==> src/rtl/wb_crossbar_arbiter.sv <==
// Wishbone crossbar decode and per-slave round-robin arbitration with decode-error responses.
// Optional per-slave watchdog is enabled by defining WB_XBAR_TIMEOUT_EN.
module wb_crossbar_arbiter #(
    parameter int unsigned              NM         = 2,
    parameter int unsigned              NS         = 2,
    parameter int unsigned              AW         = 32,
    parameter logic [NS-1:0][AW-1:0]    ADDR_MAP   = '0,
    parameter logic [NS-1:0][AW-1:0]    MASK_MAP   = '0,
    parameter logic [NM-1:0][NS-1:0]    WHITE_LIST = '0,
    parameter int unsigned              TO_CYCLES  = 255
) (
    input  logic                i_clk,
    input  logic                i_rst_n,
    input  logic [NM-1:0]       i_cyc,
    input  logic [NM-1:0]       i_stb,
    input  logic [NM*AW-1:0]    i_addr,
    input  logic [NS-1:0]       i_ack,
    input  logic [NS-1:0]       i_err,
    output logic [NM*NS-1:0]    o_grant,
    output logic [NS-1:0]       o_busy,
    output logic [NM-1:0]       o_derr,
    output logic [NM-1:0]       o_terr
);

    localparam int unsigned MW = (NM > 1) ? $clog2(NM) : 1;
    localparam int unsigned CW = $clog2(TO_CYCLES + 1);

    typedef enum logic {S_IDLE, S_OWNED} slv_state_e;
    typedef enum logic [1:0] {D_IDLE, D_ERR, D_HOLD} derr_state_e;

    // Overlaps only matter between slaves that one master is allowed to reach.
    function automatic logic map_overlap();
        for (int i = 0; i < int'(NS); i++) begin
            for (int j = i + 1; j < int'(NS); j++) begin
                for (int m = 0; m < int'(NM); m++) begin
                    if (WHITE_LIST[m][i] && WHITE_LIST[m][j] &&
                        (((ADDR_MAP[i] ^ ADDR_MAP[j]) & MASK_MAP[i] & MASK_MAP[j]) == '0))
                        return 1'b1;
                end
            end
        end
        return 1'b0;
    endfunction

    if (NM < 1 || NS < 1) begin : g_bad_size
        $error("wb_crossbar_arbiter: NM and NS must be >= 1");
    end
    if (map_overlap()) begin : g_bad_map
        $error("wb_crossbar_arbiter: overlapping slave address ranges");
    end

    slv_state_e             st_q   [NS];
    slv_state_e             st_d   [NS];
    derr_state_e            ds_q   [NM];
    derr_state_e            ds_d   [NM];
    logic [NS-1:0][MW-1:0]  own_q, own_d, ptr_q, ptr_d;
    logic [NM*NS-1:0]       grant_q, grant_d;
    logic [NS-1:0]          busy_q, busy_d;
    logic [NM-1:0]          derr_q, derr_d, terr_q, terr_d, blk_q, blk_d;
    logic [NM-1:0][NS-1:0]  hit, req;
    logic [NM-1:0]          owns;
    logic [NS-1:0]          to_fire;

    // Address decode; masters that own a slave or sit out a watchdog kill do not request.
    always_comb begin
        hit  = '0;
        req  = '0;
        owns = '0;
        for (int m = 0; m < int'(NM); m++) begin
            owns[m] = |grant_q[m*NS +: NS];
            for (int s = 0; s < int'(NS); s++) begin
                hit[m][s] = ((i_addr[m*AW +: AW] & MASK_MAP[s]) == ADDR_MAP[s]);
                req[m][s] = i_cyc[m] & i_stb[m] & hit[m][s] & WHITE_LIST[m][s]
                          & ~owns[m] & ~blk_q[m];
            end
        end
    end

    // Per-slave ownership FSM with round-robin pick after the last winner.
    always_comb begin
        int   o;
        int   idx;
        int   pick;
        logic found;
        logic rel;
        logic arb;
        st_d    = st_q;
        own_d   = own_q;
        ptr_d   = ptr_q;
        grant_d = grant_q;
        busy_d  = '0;
        terr_d  = '0;
        blk_d   = '0;
        o       = 0;
        idx     = 0;
        pick    = 0;
        found   = 1'b0;
        rel     = 1'b0;
        arb     = 1'b0;
        for (int s = 0; s < int'(NS); s++) begin
            o   = int'(own_q[s]);
            rel = 1'b0;
            arb = 1'b0;
            case (st_q[s])
                S_IDLE: arb = 1'b1;
                S_OWNED: begin
                    if (!i_cyc[o]) begin
                        rel = 1'b1;
                        arb = 1'b1;
                    end else if (to_fire[s]) begin
                        rel       = 1'b1;
                        terr_d[o] = 1'b1;
                    end
                end
                default: arb = 1'b1;
            endcase
            if (rel) begin
                grant_d[o*NS + s] = 1'b0;
                st_d[s]           = S_IDLE;
            end
            if (arb) begin
                found = 1'b0;
                pick  = 0;
                for (int i = 1; i <= int'(NM); i++) begin
                    idx = (int'(ptr_q[s]) + i) % int'(NM);
                    if (!found && req[idx][s]) begin
                        found = 1'b1;
                        pick  = idx;
                    end
                end
                if (found) begin
                    st_d[s]              = S_OWNED;
                    own_d[s]             = MW'(pick);
                    ptr_d[s]             = MW'(pick);
                    grant_d[pick*NS + s] = 1'b1;
                end
            end
            busy_d[s] = (st_d[s] == S_OWNED);
        end
        for (int m = 0; m < int'(NM); m++) begin
            blk_d[m] = terr_d[m] | (blk_q[m] & i_cyc[m]);
        end
    end

    // Decode-error responder: one pulse, then at least one quiet cycle.
    always_comb begin
        ds_d   = ds_q;
        derr_d = '0;
        for (int m = 0; m < int'(NM); m++) begin
            case (ds_q[m])
                D_IDLE: begin
                    if (i_cyc[m] && i_stb[m] && !owns[m] && ((hit[m] & WHITE_LIST[m]) == '0)) begin
                        ds_d[m]   = D_ERR;
                        derr_d[m] = 1'b1;
                    end
                end
                D_ERR:   ds_d[m] = D_HOLD;
                D_HOLD:  ds_d[m] = D_IDLE;
                default: ds_d[m] = D_IDLE;
            endcase
        end
    end

`ifdef WB_XBAR_TIMEOUT_EN
    logic [NS-1:0][CW-1:0] cnt_q, cnt_d;

    // Watchdog counts stalled owned cycles; ack, err or release clears it.
    always_comb begin
        int o;
        o       = 0;
        cnt_d   = '0;
        to_fire = '0;
        for (int s = 0; s < int'(NS); s++) begin
            o = int'(own_q[s]);
            if (st_q[s] == S_OWNED && i_cyc[o] && i_stb[o] && !i_ack[s] && !i_err[s]) begin
                if (cnt_q[s] == CW'(TO_CYCLES - 1)) to_fire[s] = 1'b1;
                else cnt_d[s] = cnt_q[s] + CW'(1);
            end
        end
    end

    always_ff @(posedge i_clk or negedge i_rst_n) begin
        if (!i_rst_n) cnt_q <= '0;
        else          cnt_q <= cnt_d;
    end
`else
    logic unused_sink;
    assign unused_sink = ^{i_ack, i_err, CW'(TO_CYCLES)};
    assign to_fire     = '0;
`endif

    always_ff @(posedge i_clk or negedge i_rst_n) begin
        if (!i_rst_n) begin
            for (int s = 0; s < int'(NS); s++) begin
                st_q[s]  <= S_IDLE;
                ptr_q[s] <= MW'(NM - 1);
            end
            for (int m = 0; m < int'(NM); m++) ds_q[m] <= D_IDLE;
            own_q   <= '0;
            grant_q <= '0;
            busy_q  <= '0;
            derr_q  <= '0;
            terr_q  <= '0;
            blk_q   <= '0;
        end else begin
            st_q    <= st_d;
            ds_q    <= ds_d;
            ptr_q   <= ptr_d;
            own_q   <= own_d;
            grant_q <= grant_d;
            busy_q  <= busy_d;
            derr_q  <= derr_d;
            terr_q  <= terr_d;
            blk_q   <= blk_d;
        end
    end

    assign o_grant = grant_q;
    assign o_busy  = busy_q;
    assign o_derr  = derr_q;
    assign o_terr  = terr_q;

endmodule

==> config.mk <==
export PLATFORM = asap7
export DESIGN_NAME = wb_crossbar_arbiter
export DESIGN_NICKNAME = d
export VERILOG_FILES = /design/src/rtl/wb_crossbar_arbiter.sv
export SDC_FILE = /design/constraint.sdc
export NUM_CORES = 1
export LEC_CHECK = 0
export BUFFER_PORTS_ARGS = -buffer_cell BUFx3_ASAP7_75t_R
export CAP_MARGIN = 20
export CORE_UTILIZATION = 22
export CORNER = TC
export CTS_CLUSTER_SIZE = 16
export DETAILED_ROUTE_END_ITERATION = 7
export PLACE_DENSITY = 0.82
export SYNTH_ARGS = -nofsm -noshare
export SYNTH_HDL_FRONTEND = slang
export SYNTH_SLANG_ARGS = --single-unit
==> constraint.sdc <==
# times in ps, capacitances in fF
create_clock -name i_clk -period 310 [get_ports i_clk]
set_input_delay 93 -clock i_clk [delete_from_list [all_inputs] [get_ports i_clk]]
set_output_delay 93 -clock i_clk [all_outputs]
set_load 1 [all_outputs]
# == After elaboration in Yosys (flattened, before gate mapping) ==
# Cells that the tools add are included.
# word_totals
in_bits,74
elab_cells,127
mem_bits_ro,0
mem_bits_rw,0
output_inout_bits,10
mem_count,0
regBits,18
latch_bits,0
# classes
n_mux,60
n_eq_ne,4
addsub,6
order_cmp,14
multipliers,0
reduce_logical,20
n_shift,0
div_mod_pow,0
n_bitwise,12
# ops
op,n
$mux W31,6
$ge A32 B1 Y1 const B,2
$lt A32 B3 Y1 const B,2
$mux W1,34
$add A32 B1 Y32 const B,1
$mux W4,6
$lt A2 B3 Y1 const B,5
$mux W2,6
$logic_and A1 B1 Y1,10
$and A4 B4 Y4,2
$pmux W2 S2,2
$add A1 B1 Y1 const B,4
$and A1 B1 Y1 const A,4
$demux W1 S2,2
$eq A2 B1 Y1 const B,2
$logic_not A1 Y1,4
$logic_not A2 Y1,2
$lt A1 B2 Y1 const B,2
$ne A2 B2 Y1 const B,2
$not A3 Y4,1
$not A4 Y4,1
$or A4 B3 Y4,1
$or A4 B4 Y4,1
$pmux W1 S2,2
8 further kinds,12

# == Logic depth before layout (Yosys ltp) ==
# Gate-level depths: netlist (run 1).
# logic_depth
ltp_word,23
ltp_mapped,2
ltp_nobuf,2

# == Least setup slack after synthesis (run 1) ==
# No wires, ideal clock.
# synth_timing
kind,register to output
start,"register derr_q[0], in the netlist o_derr[0]"
end,output port o_derr[0]
setup_slack_ps,154.1
required_ps,217.0
stages_incl_launch_ff,2
arrival_ps,62.9
n_path_buf,0
cell_sequence,DFFASRHQNx1 > INVx1
# synth_rtl
item,line,text
start: declaration,59,"logic [NM-1:0] derr_q, derr_d, terr_q, terr_d, blk_q, blk_d;"
start signal: assignment,212,derr_q <= derr_d;
end: declaration,21,"output logic [NM-1:0] o_derr,"
# No word-level cell between the ends.

# == Worst setup path after layout (run 1) ==
# layout_timing
start,"register derr_q[0], in the netlist o_derr[0]"
end,output port o_derr[0]
# No word-level cell between the ends.

==> implementation parameters, run 1 <==
Parameter                              Value

Status
  Status ... finished, final reports clean

Setup path
  Required time of the worst setup path ... between 200 and 250 ps
  FF-to-FF End ... o_derr[0]
  Data arrival, critical path ... roughly 120 ps
  Worst Setup Path Type ... flop to output pin
  FF-to-FF setup slack ... approximately 190 ps
  Launching point of the worst reg2reg path ... ds_q[2]
  Endpoint type of the worst setup path ... output pin
  Worst-path fanout max ... 1
  Startpoint type of the worst setup path ... flop
  Path depth of the worst reg2reg path ... 1

Clock network
  H-tree depth reported by CTS ... 1
  TritonCTS clock tree ... done
  Source-to-sink clock delay at the later pin of the worst-skew pair ... approximately 35 ps
  Cts bufs inserted ... 3
  Post-CTS setup buffers ... 0
  Clock transition time at the flip-flop clock pins of the worst setup and hold paths ... about 12 ps
  CTS-repair resized insts ... 0
  Sinks on Clock Net ... 6
  Maximum root-to-sink buffer count ... 2
  Quantity of hold-fixing buffers added after cts ... 0
  Root Buffer Master ... BUFx2_ASAP7_75t_R

Synth
  Dominant cells by area after synthesis ... DFFASRHQNx1_ASAP7_75t_R, BUFx2_ASAP7_75t_R, AND4x2_ASAP7_75t_R, AND2x2_ASAP7_75t_R, INVx1_ASAP7_75t_R
  Post-Syn Area per Cell ... approximately 0.14 um2
  Top cell type's share of synthesized area ... 60.5%
  Synthesized cell area ... 3.76 um2
  Fraction of the yosys area taken by sequential cells ... approximately 60%
  Cell type with the largest total area after synthesis ... DFFASRHQNx1_ASAP7_75t_R
  Number of synthesis warnings ... 1
  Flip-flop and latch count after synthesis ... 6
  Number of distinct library cells after synthesis ... 7
  Cells after synthesis ... 26

Detailed routing
  Vias after detailed routing ... about 220
  Wire length on M4 ... roughly 15 um
  Drc violations ... 0
  Iteration-0 DRC Markers ... 2
  Vias per cell ... approximately 3.1
  Post-DR wirelength/cell ... between 0.7 and 0.8 um
  Router iterations before antenna repair ... 2
  Remaining antenna violation count after routing ... 0
  DRT M2 WL ... 15 um
  Routed M3 length ... roughly 20 um
  Detailed-route wire length ... 55 um

STA
  Final period util ... about two thirds
  Slew @ Worst Pin ... ~33 ps
  Final count of negative-setup-slack endpoints ... 0
  Total count of max-transition violations in the final report ... 0
  Accumulated negative setup slack ... 0 ps
  Maximum clock frequency ... roughly 4700 MHz
  Final-report hold violation count ... 0
  Minimum period implied by the final worst setup slack ... about 210 ps
  Max transition margin ... between 80 and 90%
  Fin Clk Skew ... 1.51 ps
  RSZ-0062 raised after global routing ... no

Final layout
  Final-layout fill cell count ... 95
  Non-filler cells, final ... 70
  N_diodes ... 0
  Multi-input gate area ... around 0.64 um2
  Area growth syn-to-layout ... 43.8%
  Ratio of cells with drive above 1 in the final layout ... 40.0%
  Net count, final ... 116
  Footprint of the flip-flops and latches ... approximately 2.3 um2

Floorplanning
  Y dimension of the die ... 6.14 um
  Core ar. ... 16.6 um2
  Die footprint ... between 30 and 40 um2
  Effective utilization at floorplan ... a little under a quarter
  Ports ... 84
  DIE WIDTH ... roughly 6 um
  Row Count ... 15

Power and ir drop
  Pwr dens ... roughly 7600 mW/mm2
  Total design power ... 41.4 uW
  Lkg Pwr ... about 0.0027 uW
  Peak VDD IR ... approximately 1.8 mV

Place
  Total instance count after detailed placement ... 67
  Number of buffers added on ports ... 7
  Placer Congestion ... approximately 0.47
  Post-detailed-placement half-perimeter wirelength ... ~50 um

Flow run
  Max Cap Viol ... 0

GRT
  Wire length of the first global-routing pass ... a little under 90 um
  Global-route congestion overflow total ... 0
  Aggregate global-route resource usage ... under 10%
  Via count of the first global-routing pass ... ~260
  Largest net degree at the start of global routing ... 7

Worst hold path
  Worst hold path class ... primary input to async pin
## how the worst max path moves through the flow
stage              start         to  slack (ps)
6_report       o_derr[0]  o_derr[0]          99
5_1_grt        o_derr[0]  o_derr[0]          93
4_1_cts        o_derr[0]  o_derr[0]          98
3_5_place_dp   o_derr[0]  o_derr[0]         137
3_3_place_gp   o_derr[0]  o_derr[0]         138
2_1_floorplan  o_derr[0]  o_derr[0]         154
## power breakdown
group / switching, uW / total (uW) / internal, uW
Clock: 7.51 / 17.3 / 9.78
Sequential: 0.876 / 17.8 / 17.0
Combinational: 2.94 / 6.22 / 3.28
Total: 11.3 / 41.4 / 30.0
## registers in the layout, summed over array words and instances (netlist names)
name / flops
ds_q: 4
o_derr: 2
## metal layers
layer	track usage (%)	part of all wire, %	up-vias
M1	-	-	86
M2	2.58	27	107
M3	3.78	36	21
M4	3.90	27	5
M5	0.364	7.3	0
M6	0	0	0
M7	0	0	-
## worst max-delay path, cell delays in order, from the launching register on
cell and delay, ps:
DFFASRHQNx1_ASAP7_75t_R 54, INVx1_ASAP7_75t_R 11, BUFx3_ASAP7_75t_R 17
## cell usage after synthesis
cell type                number
BUFx2_ASAP7_75t_R             8
INVx1_ASAP7_75t_R             4
AND2x2_ASAP7_75t_R            2
TIELOx1_ASAP7_75t_R           1
TIEHIx1_ASAP7_75t_R           1
DFFASRHQNx1_ASAP7_75t_R       6
AND4x2_ASAP7_75t_R            4
## logic make-up after synthesis
kind of cell	after synthesis	synth area share [%]
buffers and inverters	12	20.2
flip-flops	6	60.5
AND/OR/NAND/NOR	6	17.1
other	2	2.33
## layout by cell type (no fill, tap or decap)
master and count:
TIELOx1_ASAP7_75t_R 8, BUFx3_ASAP7_75t_R 7, DFFASRHQNx1_ASAP7_75t_R 6, TIEHIx1_ASAP7_75t_R 6, INVx1_ASAP7_75t_R 4, AND4x2_ASAP7_75t_R 4
BUFx2_ASAP7_75t_R 3, AND2x2_ASAP7_75t_R 2
## per-stage QoR
step                      worst slack (ps)  hold WS (ps)  utilization (%)  cell area [um2]
after floorplan                        154          65.1                -             4.29
after global placement                 138          67.9             31.2             5.19
after detailed placement               137          68.9             31.2             5.19
after CTS                             98.1          48.3             32.5             5.41
after global routing                  93.0          46.5             32.5             5.41
final                                 98.9          48.0             32.5             5.41
## cell type report
type                    instances  share of cell area [%]
clock buffers                   3                    4.04
inverters                       4                    3.23
multi-input cells               6                    11.9
flip-flops and latches          6                    42.0
well taps                      30                    16.2
tie cells                      14                    11.3
repair buffers                  7                    11.3
Note: power is estimated with default switching activity, not from simulation.
==> run 2: changes to the inputs <==
- CORE_UTILIZATION: 22 -> 19
- PLACE_DENSITY: 0.82 -> 0.76
- clock period: 310 -> 170 ps (I/O delays scaled with it)
==> run 2 against run 1 <==
Compared with the run above: cell count up 2.9%; highest routed layer unchanged; worst setup slack got worse by 98 ps; clock-buffer cell count is the same; global-route usage increased by 0.056 points; utilization shrank 3.6 points; sequential share of layout area decreased by 0.45 points; largest cell class unchanged.
==> implementation parameters, run 2 (synthesis results as in run 1) <==
Parameter                              Value

Detailed routing
  Vias per cell ... roughly 3.2
  Router iterations before antenna repair ... 1
  Drc violations ... 0
  Iteration-0 DRC Markers ... 0
  Remaining antenna violation count after routing ... 0
  Detailed-route wire length ... between 50 and 60 um
  Post-DR wirelength/cell ... 0.806 um
  Vias after detailed routing ... between 200 and 250

STA
  Accumulated negative setup slack ... 0 ps
  Max transition margin ... approximately 90%
  RSZ-0062 raised after global routing ... yes
  Maximum clock frequency ... between 5000 and 6000 MHz
  Final count of negative-setup-slack endpoints ... 0
  Final period util ... between 90% and 100%
  Final-report hold violation count ... 0
  Total count of max-transition violations in the final report ... 0
  Minimum period implied by the final worst setup slack ... 169 ps
  Slew @ Worst Pin ... 32.7 ps
  Fin Clk Skew ... ~0.087 ps
  Final Worst Setup Slack ... around 0.67 ps
  Hold slack final ... 6.04 ps

GRT
  Aggregate global-route resource usage ... under 10%
  Largest net degree at the start of global routing ... 7
  Via count of the first global-routing pass ... ~260
  Global-route congestion overflow total ... 0
  Wire length of the first global-routing pass ... approximately 100 um

Floorplanning
  Die footprint ... between 40 and 50 um2
  Ports ... between 80 and 90
  Y dimension of the die ... 6.45 um
  DIE WIDTH ... 6.45 um
  Effective utilization at floorplan ... about a fifth
  Row Count ... 16
  Core ar. ... ~19 um2

Setup path
  Worst-path fanout max ... 1
  FF-to-FF setup slack ... between 50 and 60 ps
  Data arrival, critical path ... 118 ps
  FF-to-FF End ... ds_q[0]
  Worst setup endpoint ... o_derr[0]
  Required time of the worst setup path ... between 100 and 150 ps
  Launch point of the worst path ... o_derr[0]
  Launching point of the worst reg2reg path ... ds_q[0]
  Worst Setup Path Type ... flop to output pin
  Startpoint type of the worst setup path ... flop
  Path depth of the worst reg2reg path ... 1
  Endpoint type of the worst setup path ... output pin

Final layout
  Ratio of cells with drive above 1 in the final layout ... approximately 40%
  N_diodes ... 0
  Net count, final ... 116
  Final-layout fill cell count ... 95
  Most frequent standard cell in the layout excluding fill and tap cells ... TIELOx1_ASAP7_75t_R
  Area growth syn-to-layout ... 45.3%
  Commonest non-fill, non-tap cells in the layout ... TIELOx1_ASAP7_75t_R, BUFx3_ASAP7_75t_R, DFFASRHQNx1_ASAP7_75t_R, TIEHIx1_ASAP7_75t_R
  Final design area excluding fillers ... 5.47 um2
  Register with the most flip-flops ... ds_q
  Max FFs per register ... 4

Worst hold path
  Worst hold path class ... primary input to async pin

Power and ir drop
  Peak VDD IR ... 1.88 mV
  Lkg Pwr ... between 0.002 and 0.003 uW
  Total design power ... about 76 uW
  Pwr dens ... between 10000 and 15000 mW/mm2

Clock network
  Maximum root-to-sink buffer count ... 2
  Source-to-sink clock delay at the later pin of the worst-skew pair ... 35 ps
  CTS-repair resized insts ... 0
  H-tree depth reported by CTS ... 1
  TritonCTS clock tree ... done
  Root Buffer Master ... BUFx2_ASAP7_75t_R
  Sinks on Clock Net ... 6
  Cts bufs inserted ... 3
  Quantity of hold-fixing buffers added after cts ... 0
  Clock transition time at the flip-flop clock pins of the worst setup and hold paths ... approximately 12 ps

Place
  Placer Congestion ... 0.475
  Worst Setup Slack post-DPL ... about 39 ps
  Number of buffers added on ports ... 7
  Standard cell area after detailed placement ... about 5.2 um2
  Post-detailed-placement half-perimeter wirelength ... 53.2 um

Status
  Status ... finished, final reports clean

Flow run
  Max Cap Viol ... 0
[run 2: what timing repair did]
| item | 4_1_cts | 5_1_grt |
|---|---|---|
| cloned | 0 | 0 |
| setup endpoints to repair | 2 | 2 |
| setup buffers | 0 | 0 |
| pin swaps | 0 | 0 |
[run 2: power by group]
part | internal, uW | total [uW] | switching (uW)
combinational | 5.98 | 11.4 | 5.40
clock | 17.9 | 31.9 | 14.0
sequential | 30.9 | 32.5 | 1.60
total | 54.8 | 75.8 | 21.0
[run 2: layout make-up]
cell class | instances | area, um2 | area share, %
Sequential cell | 6 | 2.27 | 41.6
Clock buffer | 3 | 0.219 | 4.00
Tap cell | 32 | 0.933 | 17.1
Inverter | 4 | 0.175 | 3.20
Tie cell | 14 | 0.612 | 11.2
Multi-Input combinational cell | 6 | 0.642 | 11.7
Timing Repair Buffer | 7 | 0.612 | 11.2
[run 2: how the worst min path moves through the flow]
stage	start	end	slack (ps)	cells past startpoint
6_report	i_rst_n	ds_q[1]	6	1
2_1_floorplan	i_rst_n	ds_q[0]	30	0
4_1_cts	i_rst_n	ds_q[1]	6	1
5_1_grt	i_rst_n	ds_q[1]	3	1
3_5_place_dp	i_rst_n	ds_q[2]	45	1
3_3_place_gp	i_rst_n	ds_q[2]	45	1
[run 2: metrics by stage]
stage / cells / util (%)
after floorplan: 38 / -
after global placement: 69 / 27.8
after detailed placement: 69 / 27.8
after CTS: 72 / 28.9
after global routing: 72 / 28.9
final: 72 / 28.9
[run 2: worst max-delay path, stage by stage (launching register included)]
cell and delay (ps):
DFFASRHQNx1_ASAP7_75t_R 54, INVx1_ASAP7_75t_R 11, BUFx3_ASAP7_75t_R 17
[run 2: metal layers]
layer,vias to the layer above,GRT usage [%],wire (um)
M7,-,0,0
M6,0,0,0
M5,0,2.07,5
M4,10,2.32,11
M3,27,3.83,24
M2,107,2.72,16
M1,87,-,-
==> run 3: changes to the inputs <==
--- a/config.mk
+++ b/config.mk
@@ -7,5 +7,6 @@
 export LEC_CHECK = 0
+export ABC_AREA = 1
 export BUFFER_PORTS_ARGS = -buffer_cell BUFx3_ASAP7_75t_R
 export CAP_MARGIN = 20
-export CORE_UTILIZATION = 19
+export CORE_UTILIZATION = 20
 export CORNER = TC
@@ -13,3 +14,4 @@
 export DETAILED_ROUTE_END_ITERATION = 7
-export PLACE_DENSITY = 0.76
+export GPL_ROUTABILITY_DRIVEN = 0
+export PLACE_DENSITY = 0.74
 export SYNTH_ARGS = -nofsm -noshare
==> constraint.sdc (replaced) <==
# times in ps, capacitances in fF
create_clock -name i_clk -period 170 [get_ports i_clk]
set_input_delay 25.5 -clock i_clk [delete_from_list [all_inputs] [get_ports i_clk]]
set_output_delay 25.5 -clock i_clk [all_outputs]
set_load 1 [all_outputs]
==> run 3 against run 2 <==
Compared with the run above: synthesized cell count up 15%; flip-flop and latch count did not move; fmax is 18% higher; die area is 4.6% higher; highest routed layer unchanged; critical endpoint is now o_derr[1].
==> implementation parameters, run 3 <==
Parameter                              Value

Detailed routing
  Iteration-0 DRC Markers ... 0
  Remaining antenna violation count after routing ... 0
  Vias per cell ... 2.91
  Drc violations ... 0
  Vias after detailed routing ... around 230
  Detailed-route wire length ... ~55 um
  Router iterations before antenna repair ... 1
  Post-DR wirelength/cell ... between 0.7 and 0.8 um

STA
  Hold slack final ... roughly 9.1 ps
  Maximum clock frequency ... ~6900 MHz
  Fin Clk Skew ... ~0.087 ps
  Minimum period implied by the final worst setup slack ... between 100 and 150 ps
  Final-report hold violation count ... 0
  Final period util ... between 80% and 90%
  Final count of negative-setup-slack endpoints ... 0
  Slew @ Worst Pin ... ~43 ps
  Total count of max-transition violations in the final report ... 0
  Accumulated negative setup slack ... 0 ps
  Max transition margin ... 86.7%
  RSZ-0062 raised after global routing ... no

Setup path
  FF-to-FF setup slack ... between 50 and 60 ps
  Worst Setup Path Type ... flop to output pin
  Endpoint type of the worst setup path ... output pin
  Required time of the worst setup path ... 145 ps
  Worst-path fanout max ... 1
  FF-to-FF End ... o_derr[1]
  Launching point of the worst reg2reg path ... ds_q[0]
  Path depth of the worst reg2reg path ... 2
  Data arrival, critical path ... around 120 ps
  Startpoint type of the worst setup path ... flop

Synth
  Dominant cells by area after synthesis ... DFFASRHQNx1_ASAP7_75t_R, BUFx2_ASAP7_75t_R, NAND2x2_ASAP7_75t_R, NOR2x1_ASAP7_75t_R, INVx1_ASAP7_75t_R
  Flip-flop and latch count after synthesis ... 6
  Most numerous cell in the Yosys netlist ... BUFx2_ASAP7_75t_R
  Dominant synthesized flop cell ... DFFASRHQNx1_ASAP7_75t_R
  Most numerous cell types in the synthesized netlist ... BUFx2_ASAP7_75t_R, DFFASRHQNx1_ASAP7_75t_R, NOR2x1_ASAP7_75t_R, INVx1_ASAP7_75t_R, NAND2x2_ASAP7_75t_R
  Cells after synthesis ... 30
  Fraction of the yosys area taken by sequential cells ... between 50 and 60%
  Top cell type's share of synthesized area ... 53.8%
  Number of synthesis warnings ... 1
  Async set or reset register ratio after synthesis ... 100%
  Post-Syn Area per Cell ... ~0.14 um2
  Number of distinct library cells after synthesis ... 7
  Cell type with the largest total area after synthesis ... DFFASRHQNx1_ASAP7_75t_R
  Synthesized cell area ... roughly 4.2 um2

Worst hold path
  Endpoint of the worst hold path ... ds_q[0]
  HP Start ... i_stb[1]
  Cell depth of the worst min-delay path ... 3
  Worst hold path class ... primary input to flop

Final layout
  Commonest non-fill, non-tap cells in the layout ... TIELOx1_ASAP7_75t_R, BUFx3_ASAP7_75t_R, NOR2x1_ASAP7_75t_R, DFFASRHQNx1_ASAP7_75t_R, TIEHIx1_ASAP7_75t_R
  Max FFs per register ... 4
  Final Core Density ... a little under a third
  N_diodes ... 0
  Area growth syn-to-layout ... 43.8%
  Register with the most flip-flops ... ds_q
  Ratio of cells with drive above 1 in the final layout ... 34.8%
  Non-filler cells, final ... between 70 and 80
  Net count, final ... about 120
  Most frequent standard cell in the layout excluding fill and tap cells ... TIELOx1_ASAP7_75t_R
  Final-layout fill cell count ... roughly 100
  Final design area excluding fillers ... 6.08 um2

GRT
  Largest net degree at the start of global routing ... 7
  Global-route congestion overflow total ... 0
  Via count of the first global-routing pass ... 263
  Aggregate global-route resource usage ... 1.83%
  Wire length of the first global-routing pass ... roughly 92 um

Clock network
  Clock transition time at the flip-flop clock pins of the worst setup and hold paths ... about 12 ps
  Source-to-sink clock delay at the later pin of the worst-skew pair ... 35 ps
  Maximum root-to-sink buffer count ... 2
  Cts bufs inserted ... 3
  Root Buffer Master ... BUFx2_ASAP7_75t_R
  CTS-repair resized insts ... 0
  TritonCTS clock tree ... done
  Post-CTS setup buffers ... 0
  H-tree depth reported by CTS ... 1
  Sinks on Clock Net ... 6

Floorplanning
  Y dimension of the die ... 6.60 um
  Core ar. ... ~20 um2
  Ports ... 84
  DIE WIDTH ... 6.60 um
  Die footprint ... 43.5 um2
  Row Count ... 16
  Effective utilization at floorplan ... 21.6%

Power and ir drop
  Pwr dens ... ~13000 mW/mm2
  Lkg Pwr ... slightly above 0.003 uW
  Peak VDD IR ... ~2.2 mV

Status
  Status ... finished, final reports clean

Place
  Standard cell area after detailed placement ... around 5.7 um2
  Number of buffers added on ports ... 7
  Total instance count after detailed placement ... 73
  Post-detailed-placement half-perimeter wirelength ... just over 50 um

Flow run
  Max Cap Viol ... 0
[run 3: worst max path at each step]
| stage | startpoint | depth (start not counted) | endpoint | slack (ps) |
|---|---|---|---|---|
| after CTS | o_derr[1] | 2 | o_derr[1] | 25 |
| after detailed placement | ds_q[0] | 2 | o_derr[1] | 55 |
| after global routing | o_derr[0] | 2 | o_derr[0] | 22 |
| after floorplan | ds_q[0] | 2 | ds_q[0] | 60 |
| after global placement | ds_q[2] | 2 | o_derr[0] | 57 |
| final | o_derr[1] | 2 | o_derr[1] | 26 |
[run 3: worst max-delay path: stages, from the launching register on]
cell and delay (ps):
DFFASRHQNx1_ASAP7_75t_R 54, INVx1_ASAP7_75t_R 12, BUFx3_ASAP7_75t_R 17
[run 3: area by class of cell]
class	count	area (um2)	area share (%)
Timing Repair Buffer	9	0.758	12.5
Inverter	4	0.175	2.88
Tie cell	14	0.612	10.1
Tap cell	32	0.933	15.3
Multi-Input combinational cell	10	1.11	18.2
Clock buffer	3	0.219	3.60
Sequential cell	6	2.27	37.4
[run 3: logic make-up after synthesis]
family,synth area share [%]
other,2.07
buffers and inverters,17.9
and+or+nand+nor,26.2
DFF,53.8
[run 3: through the flow]
| step | setup slack [ps] | power (uW) |
|---|---|---|
| after floorplan | 59.7 | 44.5 |
| after global placement | 57.2 | 47.3 |
| after detailed placement | 55.4 | 47.5 |
| after CTS | 24.6 | 80.3 |
| after global routing | 21.6 | 82.7 |
| final | 26.1 | 79.4 |
[run 3: layer usage]
layer  global-route usage (%)  routed length (um)  up-vias
M1                          -                   -       94
M2                       2.58                  17      103
M3                       2.77                  20       23
M4                       2.28                  13        7
M5                       1.72                   4        0
M6                          0                   0        0
M7                          0                   0        -
[run 3: what timing repair did]
item | CTS | global route
setup endpoints to repair | 0 | 0
hold buffers | 2 | 0
endpoints found under the hold margin | 6 | 0
[run 3: report_power, final]
part	leakage, uW	internal (uW)	switching [uW]
logic	0.00191	6.50	7.96
registers	0.000929	30.9	2.35
clock network	0.000205	17.9	13.8
total	0.00304	55.3	24.1
